===== src/rtl/demux_pkg.sv =====
// Shared types and constants for the 1:4 registered demultiplexer.
package demux_pkg;

    localparam int unsigned NOUT  = 4;
    localparam int unsigned SEL_W = 2;

    typedef logic [SEL_W-1:0] sel_t;

    typedef enum logic {
        SLOT_EMPTY,
        SLOT_FULL
    } slot_state_t;

endpackage


===== src/rtl/demuxi_slot.sv =====
// One-entry valid/ready register slice; a write while full is only issued
// together with a pop, so the slot sustains one transfer per cycle.
module demuxi_slot
    import demux_pkg::*;
#(
    parameter int unsigned WIDTH = 2
) (
    input  logic             clk,
    input  logic             rst_n,
    input  logic             wr_en_i,
    input  logic [WIDTH-1:0] wr_data_i,
    input  logic             rd_ready_i,
    output logic             valid_o,
    output logic [WIDTH-1:0] data_o
);

    slot_state_t      state_q, state_d;
    logic [WIDTH-1:0] data_q, data_d;

    always_ff @(posedge clk or negedge rst_n) begin
        if (!rst_n) begin
            state_q <= SLOT_EMPTY;
            data_q  <= '0;
        end else begin
            state_q <= state_d;
            data_q  <= data_d;
        end
    end

    always_comb begin
        state_d = state_q;
        data_d  = data_q;
        case (state_q)
            SLOT_EMPTY: begin
                if (wr_en_i) begin
                    state_d = SLOT_FULL;
                    data_d  = wr_data_i;
                end
            end
            SLOT_FULL: begin
                if (wr_en_i) begin
                    data_d = wr_data_i;
                end else if (rd_ready_i) begin
                    state_d = SLOT_EMPTY;
                end
            end
            default: state_d = SLOT_EMPTY;
        endcase
    end

    assign valid_o = (state_q == SLOT_FULL);
    assign data_o  = data_q;

endmodule


===== src/rtl/demuxi1_4.sv =====
// Registered 1:4 demultiplexer: addressed or strict round-robin steering of
// one valid/ready stream into four one-entry output slots.
module demuxi1_4
    import demux_pkg::*;
#(
    parameter int unsigned WIDTH = 2,
    parameter int unsigned CNT_W = 8
) (
    input  logic             clk,
    input  logic             rst_n,
    input  logic             in_valid,
    output logic             in_ready,
    input  logic [WIDTH-1:0] in_data,
    input  logic [1:0]       in_sel,
    input  logic             rr_en,
    output logic [3:0]       out_valid,
    input  logic [3:0]       out_ready,
    output logic [WIDTH-1:0] out_data0,
    output logic [WIDTH-1:0] out_data1,
    output logic [WIDTH-1:0] out_data2,
    output logic [WIDTH-1:0] out_data3,
    output logic [1:0]       rr_ptr,
    output logic [CNT_W-1:0] xfer_cnt
);

    sel_t             rr_ptr_q, rr_ptr_d;
    logic [CNT_W-1:0] xfer_cnt_q, xfer_cnt_d;
    sel_t             tgt;
    logic             accept;
    logic [NOUT-1:0]  wr_en;
    logic [WIDTH-1:0] slot_data [NOUT];

    // The pointer never skips a busy slot: in_ready simply waits for it.
    assign tgt      = rr_en ? rr_ptr_q : in_sel;
    assign in_ready = ~out_valid[tgt] | out_ready[tgt];
    assign accept   = in_valid & in_ready;

    for (genvar k = 0; k < NOUT; k++) begin : g_slot
        assign wr_en[k] = accept && (tgt == sel_t'(k));

        demuxi_slot #(
            .WIDTH(WIDTH)
        ) u_slot (
            .clk       (clk),
            .rst_n     (rst_n),
            .wr_en_i   (wr_en[k]),
            .wr_data_i (in_data),
            .rd_ready_i(out_ready[k]),
            .valid_o   (out_valid[k]),
            .data_o    (slot_data[k])
        );
    end

    always_comb begin
        rr_ptr_d   = rr_ptr_q;
        xfer_cnt_d = xfer_cnt_q;
        if (accept) begin
            xfer_cnt_d = xfer_cnt_q + CNT_W'(1);
            if (rr_en) begin
                rr_ptr_d = rr_ptr_q + SEL_W'(1);
            end
        end
    end

    always_ff @(posedge clk or negedge rst_n) begin
        if (!rst_n) begin
            rr_ptr_q   <= '0;
            xfer_cnt_q <= '0;
        end else begin
            rr_ptr_q   <= rr_ptr_d;
            xfer_cnt_q <= xfer_cnt_d;
        end
    end

    assign out_data0 = slot_data[0];
    assign out_data1 = slot_data[1];
    assign out_data2 = slot_data[2];
    assign out_data3 = slot_data[3];
    assign rr_ptr    = rr_ptr_q;
    assign xfer_cnt  = xfer_cnt_q;

endmodule


===== config.mk =====
export PLATFORM = asap7
export DESIGN_NAME = demuxi1_4
export DESIGN_NICKNAME = d
export VERILOG_FILES = /design/src/rtl/demux_pkg.sv /design/src/rtl/demuxi_slot.sv /design/src/rtl/demuxi1_4.sv
export SDC_FILE = /design/constraint.sdc
export NUM_CORES = 1
export LEC_CHECK = 0
export BUFFER_PORTS_ARGS = -buffer_cell BUFx2_ASAP7_75t_R
export CAP_MARGIN = 20
export CORE_MARGIN = 1
export CORE_UTILIZATION = 57
export CORNER = BC
export DETAILED_ROUTE_END_ITERATION = 7
export PLACE_DENSITY = 0.92
export RECOVER_POWER = 100
export REMOVE_ABC_BUFFERS = 1
export SYNTH_ARGS = -nofsm -noshare
export SYNTH_HDL_FRONTEND = slang
export SYNTH_SLANG_ARGS = --single-unit

===== constraint.sdc =====
# times in ps, capacitances in fF
create_clock -name clk -period 540 [get_ports clk]
set_clock_uncertainty 20 [all_clocks]
set_input_delay 27 -clock clk [delete_from_list [all_inputs] [get_ports clk]]
set_output_delay 27 -clock clk [all_outputs]
set_load 0.5 [all_outputs]

==> results of run 1 <==
## logic make-up after synthesis
group,share of synthesized area
and+or+nand+nor,0.2005
xor gates and xnor gates,0.08939
AOI/OAI and AO/OA,0.1287
DFF,0.4779
other,0.002506
buffers and inverters,0.1011
## flip-flops by register name (all words and copies together), names as in the netlist
register / flops
g_slot.u_slot.data_o: 8
g_slot.u_slot.valid_o: 4
rr_ptr: 2
xfer_cnt: 8
## through the flow
| stage | instances | setup WS [ps] | power (mW) | util | cell area, um2 |
|---|---|---|---|---|---|
| 6_report | 227 | 272.0 | 0.3012 | 0.7688 | 22.64 |
| 5_1_grt | 227 | 266.4 | 0.3112 | 0.7688 | 22.64 |
| 4_1_cts | 226 | 277.2 | 0.3035 | 0.7728 | 22.76 |
| 3_5_place_dp | 208 | 306.3 | 0.2677 | 0.7248 | 21.35 |
| 3_3_place_gp | 208 | 311.3 | 0.2632 | 0.7248 | 21.35 |
| 2_1_floorplan | 134 | 315.7 | 0.2202 | - | 17.70 |
## power groups by stage
stage	registers (mW)	logic [mW]	clock network, mW
detailed placement	0.133	0.134	0
CTS	0.131	0.138	0.0341
floorplan	0.130	0.0905	0
global placement	0.132	0.132	0
global route	0.133	0.143	0.0353
finish	0.131	0.136	0.0343
## layout make-up
| cell class | instances | area, um2 | area share |
|---|---|---|---|
| tie cells | 22 | 0.9623 | 0.04250 |
| flip-flops and latches | 22 | 8.340 | 0.3683 |
| multi-input cells | 66 | 7.115 | 0.3142 |
| well taps | 40 | 1.166 | 0.05151 |
| clock buffers | 4 | 0.3937 | 0.01739 |
| inverters | 24 | 1.094 | 0.04829 |
| repair buffers | 49 | 3.572 | 0.1578 |
## worst max-delay path, stage by stage (launching register included)
cell and delay [ps]:
DFFASRHQNx1 57, INVx4 9, AND2x2 21, NOR2x1 23
OA21x2 26, OA21x2 29, BUFx2 19
## Yosys cell counts, drive strengths merged
master	instances
OA21	10
INV	24
NOR2	7
AND4	1
DFFASRHQN	22
OR5	1
BUF	6
OR2	1
XNOR2	9
AND3	9
AOI21	2
NAND2	7
OR4	4
TIEHI	1
AO21	6
AND2	5
OAI21	4
## final timing paths
path / end / from / slack (ps)
min in group asynchronous: g_slot[2].u_slot.data_o[1]$_DFFE_PN0P_ / rst_n / -0.2
max: in_ready / rr_ptr[0]$_DFFE_PN0P_ / 272
max reg2reg: xfer_cnt[7]$_DFFE_PN0P_ / rr_ptr[0]$_DFFE_PN0P_ / 295
min: xfer_cnt[1]$_DFFE_PN0P_ / in_valid / -1
min reg2reg: xfer_cnt[6]$_DFFE_PN0P_ / xfer_cnt[6]$_DFFE_PN0P_ / 20
max in group asynchronous: xfer_cnt[5]$_DFFE_PN0P_ / rst_n / 484
## per-layer routing
metal,vias to the layer above,wire length (um),global-route usage
M1,469,-,-
M2,647,104,0.1589
M5,0,19,0.03084
M6,0,0,0
M3,95,171,0.1552
M4,24,36,0.02516
M7,-,0,0
## layout by cell type (no fill, tap or decap), drive strengths merged
master      n
AND2        5
AND3        9
AND4        1
AO21        6
AOI21       2
BUF        53
DFFASRHQN  22
INV        24
NAND2       7
NOR2        7
OA21       10
OAI21       4
OR2         1
OR4         4
OR5         1
TIEHI      22
XNOR2       9
## timing repair
| item | CTS | global route |
|---|---|---|
| resized for setup | 0 | 0 |
| hold endpoints to repair | 35 | 1 |
| hold buffers | 14 | 1 |
| endpoints found under the setup margin | 0 | 0 |
==> results.md, run 1 <==
- Clk pwr share: 0.114
- Die ar.: 56.75 um2
- Count of final setup violators: 0
- Ant. Diodes: 0
- Row Count: 20
- Worst EP required: approximately 490 ps
- Detailed Route Iter0 Violations: 33
- Sequential Power Share: 0.435
- Internal power: 198.9 uW
- Fraction of layout cells with a size suffix above 1: 0.4118
- Die width: approximately 7.5 um
- Max-slew violations: 0
- IO buf count: 34
- Setup_tns: 0 ps
- Period utilization: 0.4963
- Post-synthesis cell area: roughly 17 um2
- CTS tree: done
- Ports: 35
- Gr usage total: 0.07530
- Run status: finished with violations
- DRC viols: 0
- Top cell type's share of synthesized area: 0.4779
- Reg2Reg Depth: 7
- Clock transition at path regs: between 20 and 30 ps
- Root Driver: BUFx2
- Total CTS buffers: 3
- Fillers: roughly 150
- Gr ovfl total: 0
- Post-synth cell types: 24
- Number of synthesized register bits: 22
- WL/cell: 1.458 um
- HPWL Detailed: 263.8 um
- CP arrival: between 200 and 250 ps
- Die Y: 7.533 um
- Worst-skew pair later-pin latency: between 30 and 40 ps
- Gate power share: 0.451
- Final worst hold slack: -1.058 ps
- Initial core utilization: 0.5926
- Setup bufs post-CTS: 0
- WHS Path Cells: 3
- Failing checks: negative hold slack
- Crit Path Class: reg2out
- Worst slew pin tran: roughly 69 ps
- Power per Cell Area: 13300 nW/um2
- Yosys top cell by area: DFFASRHQNx1
- Yosys Warn Count: 1
- Cells after Synth: 119
- Vias: roughly 1200
- Max clock buf depth: 2
- Sw frac: 0.3398
- GPL Wtd Cong: around 0.5
- Startpoint types: register
- Min Clock Period, post-route: 268.0 ps
- Post-synthesis sequential area ratio: 0.4779
- Number of max-cap violations: 0
- DRT antenna net count: 0
- Relative slew margins: 0.7842
- Largest net degree at the start of global routing: 23
- Routed wire length: 331 um
- Syn-to-layout area delta: 29.74%
- Worst vdd ir: 0.006880 V
- Vias in the first global route: 1245
- Via density per instance: 5.441
- Static Leak: between 10 and 15 nW
- Net Sw Power: 102.4 uW
- H-tree depth: 1
- Top cells by area, synth: DFFASRHQNx1 (48%), XNOR2x1 (8.0%), OA21x2 (5.8%)
- RSZ-0062 raised after global routing: no
- Worst Hold Class: in2reg
- Final-report hold violation count: 7
- CP Capture Type: primary output
- Final #Nets: 200
- CP max FO: 11
- Pre-Repair DR Iteration Count: 3
- Max Freq: about 3700 MHz
- First-pass GRT wire length: 564 um
- Mapped Avg Cell Area: ~0.15 um2
- CORE AREA: around 29 um2
- Clk sinks: 22
No activity file was read; power rests on OpenSTA's default activity.
==> inputs of run 2 (changes only) <==
CORE_UTILIZATION = 53   (was 57)
PLACE_DENSITY = 0.87   (was 0.92)
clock period = 250 ps   (was 540 ps; I/O delays follow)
==> run 2 against run 1 <==
Effect of this change:
- non-clock buffer count up 19
- wire length up 8.8%
- setup slack worse by 270 ps
- via count up 8.7%
- register-to-register slack worse by 280 ps
- final cell count up 7.9%
- cell area up 5.7%
- clock-buffer cell count down 1
- the flow now finishes without violations
- clock power up 57%
- sequential share of layout area down 2.0 points
- sequential power up 110%
- utilization up 1.3 points
==> results.md, run 2 (synthesized netlist as in run 1, its figures left out) <==
- Initial core utilization: 0.5700
- Worst vdd ir: 0.01554 V
- CP Capture Type: primary output
- Design Area, Final: 23.93 um2
- Net Sw Power: 224.1 uW
- Sequential Power Share: 0.431
- Routed wire length: 360 um
- Fraction of layout cells with a size suffix above 1: 0.4683
- Internal power: approximately 430 uW
- Gr usage total: 0.07961
- Final Util: 0.7814
- Sw frac: 0.3443
- Gr ovfl total: 0
- Syn-to-layout area delta: 37.09%
- Run status: finished clean
- First-pass GRT wire length: 606 um
- GPL Wtd Cong: 0.4780
- Routed length on M3: between 150 and 200 um
- Routed length on M4: 41 um
- Count of final setup violators: 0
- Commonest non-fill, non-tap cell in the layout: BUFx2
- WHS Path Cells: 4
- Relative slew margins: 0.7861
- CORE AREA: 30.62 um2
- IO buf count: 34
- Worst EP required: 218 ps
- Wl on M2: roughly 110 um
- Inst Count DP: between 200 and 250
- CP arrival: 211 ps
- Clock transition at path regs: approximately 24 ps
- Ports: 35
- Worst-skew pair later-pin latency: around 35 ps
- R2R setup slack: 17 ps
- Most frequent cells in the layout: BUFx2 (70), INVx1 (23), DFFASRHQNx1 (22), TIEHIx1 (22), OA21x2 (10)
- Worst slew pin tran: 68.46 ps
- RSZ-0062 raised after global routing: no
- Min Clock Period, post-route: 243.0 ps
- HPWL Detailed: 251.1 um
- Post-CTS Resized: 0
- Highest metal used: M5
- Setup_tns: 0 ps
- WL/cell: 1.469 um
- Root Driver: BUFx2
- H-tree depth: 1
- Final #Nets: between 200 and 250
- Detailed Route Iter0 Violations: 15
- CTS tree: done
- Ant. Diodes: 0
- Max Freq: a little over 4000 MHz
- Largest net degree at the start of global routing: 23
- Total CTS buffers: 3
- Number of max-cap violations: 0
- Vias in the first global route: ~1300
- Clk sinks: 22
- Static Leak: around 12 nW
- Pre-Repair DR Iteration Count: 2
- Gate power share: 0.486
- Final-report hold violation count: 0
- Via density per instance: ~5.5
- Reg2Reg Depth: 7
- Max clock buf depth: 2
- DRT antenna net count: 0
- Clk pwr share: 0.083
- Period utilization: 0.9721
- DRC viols: 0
- Power per Cell Area: roughly 27000 nW/um2
- Placed instance area: between 20 and 25 um2
- Max-slew violations: 0
- Die width: 7.738 um
- Crit Path Class: reg2out
- Worst Hold Class: in2reg
- Die ar.: 59.88 um2
- Row Count: 20
- Setup ws final: 6.967 ps
- Startpoint types: register
- CP max FO: 11
- Die Y: approximately 7.7 um
- Post-route insts no fill: 245
- Vias: 1342
- Dpl ws: 16.87 ps
==> run 2: cell types whose count changed in the layout (fill, tap and decap cells not counted), sizes merged <==
cell  delta
BUF     +18
==> run 2: area by class of cell <==
type,instances,area [um2]
sequential,22,8.340
timing repair buffer,68,4.972
tap,40,1.166
multi-input combinational,66,7.173
fill,153,6.692
inverter,24,1.094
clock buffer,3,0.2187
tie,22,0.9623
==> run 2: metal layers <==
metal,track usage,vias to the layer above
M7,0,-
M6,0,0
M5,0.03720,0
M4,0.02803,23
M3,0.1709,99
M2,0.1531,714
M1,-,506
==> run 2: timing repair <==
| item | in CTS | in global routing |
|---|---|---|
| hold endpoints to repair | 43 | 1 |
| hold buffers | 32 | 1 |
| endpoints found under the setup margin | 0 | 1 |
| setup buffers | 0 | 1 |
==> run 2: power by group through the flow <==
stage          Combinational (mW)  Clock [mW]  Sequential, mW
2_1_floorplan               0.196           0           0.280
5_1_grt                     0.331      0.0591           0.286
6_report                    0.316      0.0538           0.281
4_1_cts                     0.312      0.0540           0.282
3_5_place_dp                0.289           0           0.287
3_3_place_gp                0.285           0           0.284
==> run 2: path summary, 6_finish.rpt <==
check,from,endpoint
max in group asynchronous,rst_n,xfer_cnt[5]$_DFFE_PN0P_
hold / removal,in_valid,xfer_cnt[7]$_DFFE_PN0P_
setup / recovery,rr_ptr[0]$_DFFE_PN0P_,in_ready
hold reg to reg,xfer_cnt[6]$_DFFE_PN0P_,xfer_cnt[6]$_DFFE_PN0P_
setup reg to reg,rr_ptr[0]$_DFFE_PN0P_,xfer_cnt[7]$_DFFE_PN0P_
min in group asynchronous,rst_n,g_slot[3].u_slot.data_o[0]$_DFFE_PN0P_
==> run 2: critical path: stages, from the launching register on <==
cell,delay [ps]
DFFASRHQNx1,53
INVx4,7
AND2x2,22
OR4x1,28
OA21x2,17
OA21x2,29
BUFx2,19
==> run 2: stage by stage <==
stage | hold WS, ps | power (mW)
after floorplan | -24.40 | 0.4756
after CTS | 0.6486 | 0.6476
after global routing | 1.801 | 0.6762
after detailed placement | 2.094 | 0.5761
final | 3.191 | 0.6509
after global placement | 1.680 | 0.5689
==> inputs of run 3 (changes only) <==
GPL_TIMING_DRIVEN = 0   (was unset)
==> run 3 against run 2 <==
Effect of this change:
- worst hold slack improved by 0.64 ps
- clock power rose by 17%
- global-route usage barely moved
- non-clock buffer count rose by 2
- sequential power barely moved
==> results.md, run 3 (synthesized netlist as in run 1, its figures left out) <==
- Max-slew violations: 0
- Static Leak: 12.12 nW
- CTS tree: done
- Pre-Repair DR Iteration Count: 2
- Root Driver: BUFx2
- Row Count: 20
- Run status: finished clean
- Net Sw Power: 230.7 uW
- Gate power share: 0.478
- Hold EP: g_slot[3].u_slot.data_o[0]$_DFFE_PN0P_
- Worst slew pin tran: 73.69 ps
- WL/cell: 1.484 um
- CP Capture Type: register
- Detailed Route Iter0 Violations: 2
- Period utilization: 0.9628
- Worst vdd ir: 0.01600 V
- Placed instance area: ~21 um2
- GPL Wtd Cong: around 0.48
- Worst Hold Class: in2reg
- Worst EP required: roughly 260 ps
- Ports: 35
- Clk pwr share: 0.096
- Startpoint types: register
- CP max FO: 7
- Max clock buf depth: 2
- Power per Cell Area: ~27000 nW/um2
- R2R setup slack: 9 ps
- Sequential Power Share: 0.426
- Routed wire length: 368 um
- IO buf count: 34
- HPWL Detailed: 256 um
- Via density per instance: 5.528
- Final #Nets: about 220
- Inst Count DP: 208
- Final worst hold slack: about 3.8 ps
- Initial core utilization: 0.5700
- WHS Path Cells: 5
- DRT antenna net count: 0
- Commonest non-fill, non-tap cell in the layout: BUFx2
- Clock transition at path regs: between 30 and 40 ps
- Die width: 7.738 um
- Most frequent cells in the layout: BUFx2 (72), INVx1 (23), DFFASRHQNx1 (22), TIEHIx1 (22), OA21x2 (10)
- Post-route insts no fill: 248
- H-tree depth: 1
- Syn-to-layout area delta: 38.35%
- Die ar.: 59.88 um2
- Final Util: 0.7886
- Vias in the first global route: 1353
- CORE AREA: 30.62 um2
- Vias: 1371
- Reg2Reg Depth: 8
- First-pass GRT wire length: 597 um
- RR Endpoint: xfer_cnt[1]$_DFFE_PN0P_
- RSZ-0062 raised after global routing: no
- Number of max-cap violations: 0
- Internal power: around 430 uW
- Final-report hold violation count: 0
- Reg2reg start: rr_ptr[0]$_DFFE_PN0P_
- Ant. Diodes: 0
- Clk sinks: 22
- Fraction of layout cells with a size suffix above 1: 0.4760
- Max Freq: 4155 MHz
- Hold Path Origin: in_sel[1]
- Setup_tns: 0 ps
- Crit Path Class: reg2reg
- Count of final setup violators: 0
- Design Area, Final: 24.14 um2
- CP arrival: 247 ps
- Min Clock Period, post-route: roughly 240 ps
- Sw frac: 0.3490
- Worst-skew pair later-pin latency: 37 ps
- Gr usage total: 0.07970
- DRC viols: 0
- Relative slew margins: 0.7697
- Gr ovfl total: 0
- Largest net degree at the start of global routing: 23
- Total CTS buffers: 3
- Die Y: just under 8 um
-- run 3: cell types whose count changed in the layout (fill, tap and decap cells not counted), sizes merged --
cell / before / now
BUF: 71 / 73
INV: 24 / 25
-- run 3: per-layer routing --
metal / GRT usage / vias to the layer above / part of all wire / wire, um
M4: 0.02172 / 32 / 0.095 / 35
M5: 0.04220 / 0 / 0.068 / 25
M6: 0 / 0 / 0 / 0
M3: 0.1699 / 96 / 0.51 / 187
M7: 0 / - / 0 / 0
M2: 0.1560 / 730 / 0.32 / 119
M1: - / 513 / - / -
-- run 3: critical path: stages, from the launching register on --
cell         delay [ps]
DFFASRHQNx1          55
INVx4                 6
AND2x2               22
NOR2x2               16
OA21x2               24
OA21x2               22
BUFx2                22
AND3x2               24
XNOR2x1              16
-- run 3: worst max path at each step --
stage | start | to | slack, ps
after floorplan | rr_ptr[0]$_DFFE_PN0P_ | xfer_cnt[7]$_DFFE_PN0P_ | 26
after global placement | rr_ptr[0]$_DFFE_PN0P_ | xfer_cnt[7]$_DFFE_PN0P_ | 18
after detailed placement | rr_ptr[0]$_DFFE_PN0P_ | xfer_cnt[7]$_DFFE_PN0P_ | 17
after CTS | rr_ptr[0]$_DFFE_PN0P_ | in_ready | 8
after global routing | rr_ptr[0]$_DFFE_PN0P_ | in_ready | 4
final | rr_ptr[0]$_DFFE_PN0P_ | xfer_cnt[1]$_DFFE_PN0P_ | 9
-- run 3: per-stage QoR --
stage               power, mW  setup slack, ps
global route           0.6827            4.443
global placement       0.5671            18.22
CTS                    0.6576            8.146
floorplan              0.4756            25.67
finish                 0.6610            9.305
detailed placement     0.5761            16.98
-- run 3: area by class of cell --
type	count	area [um2]
Inverter	24	1.094
Sequential cell	22	8.340
Fill cell	162	6.474
Tap cell	40	1.166
Clock buffer	3	0.2187
Timing Repair Buffer	70	5.118
Tie cell	22	0.9623
Multi-Input combinational cell	66	7.173
Clock inverter	1	0.07290
-- run 3: timing repair --
action	in CTS	in global routing
hold buffers	34	0
gates resized for setup	0	0
setup buffers	1	1
endpoints found under the setup margin	1	1
hold endpoints to repair	44	0
pin swaps	0	0
-- run 3: power by group through the flow --
stage               logic [mW]  registers [mW]  clock network (mW)
floorplan                0.196           0.280                   0
global placement         0.283           0.284                   0
detailed placement       0.289           0.287                   0
CTS                      0.313           0.283              0.0618
global route             0.331           0.285              0.0663
finish                   0.316           0.282              0.0632
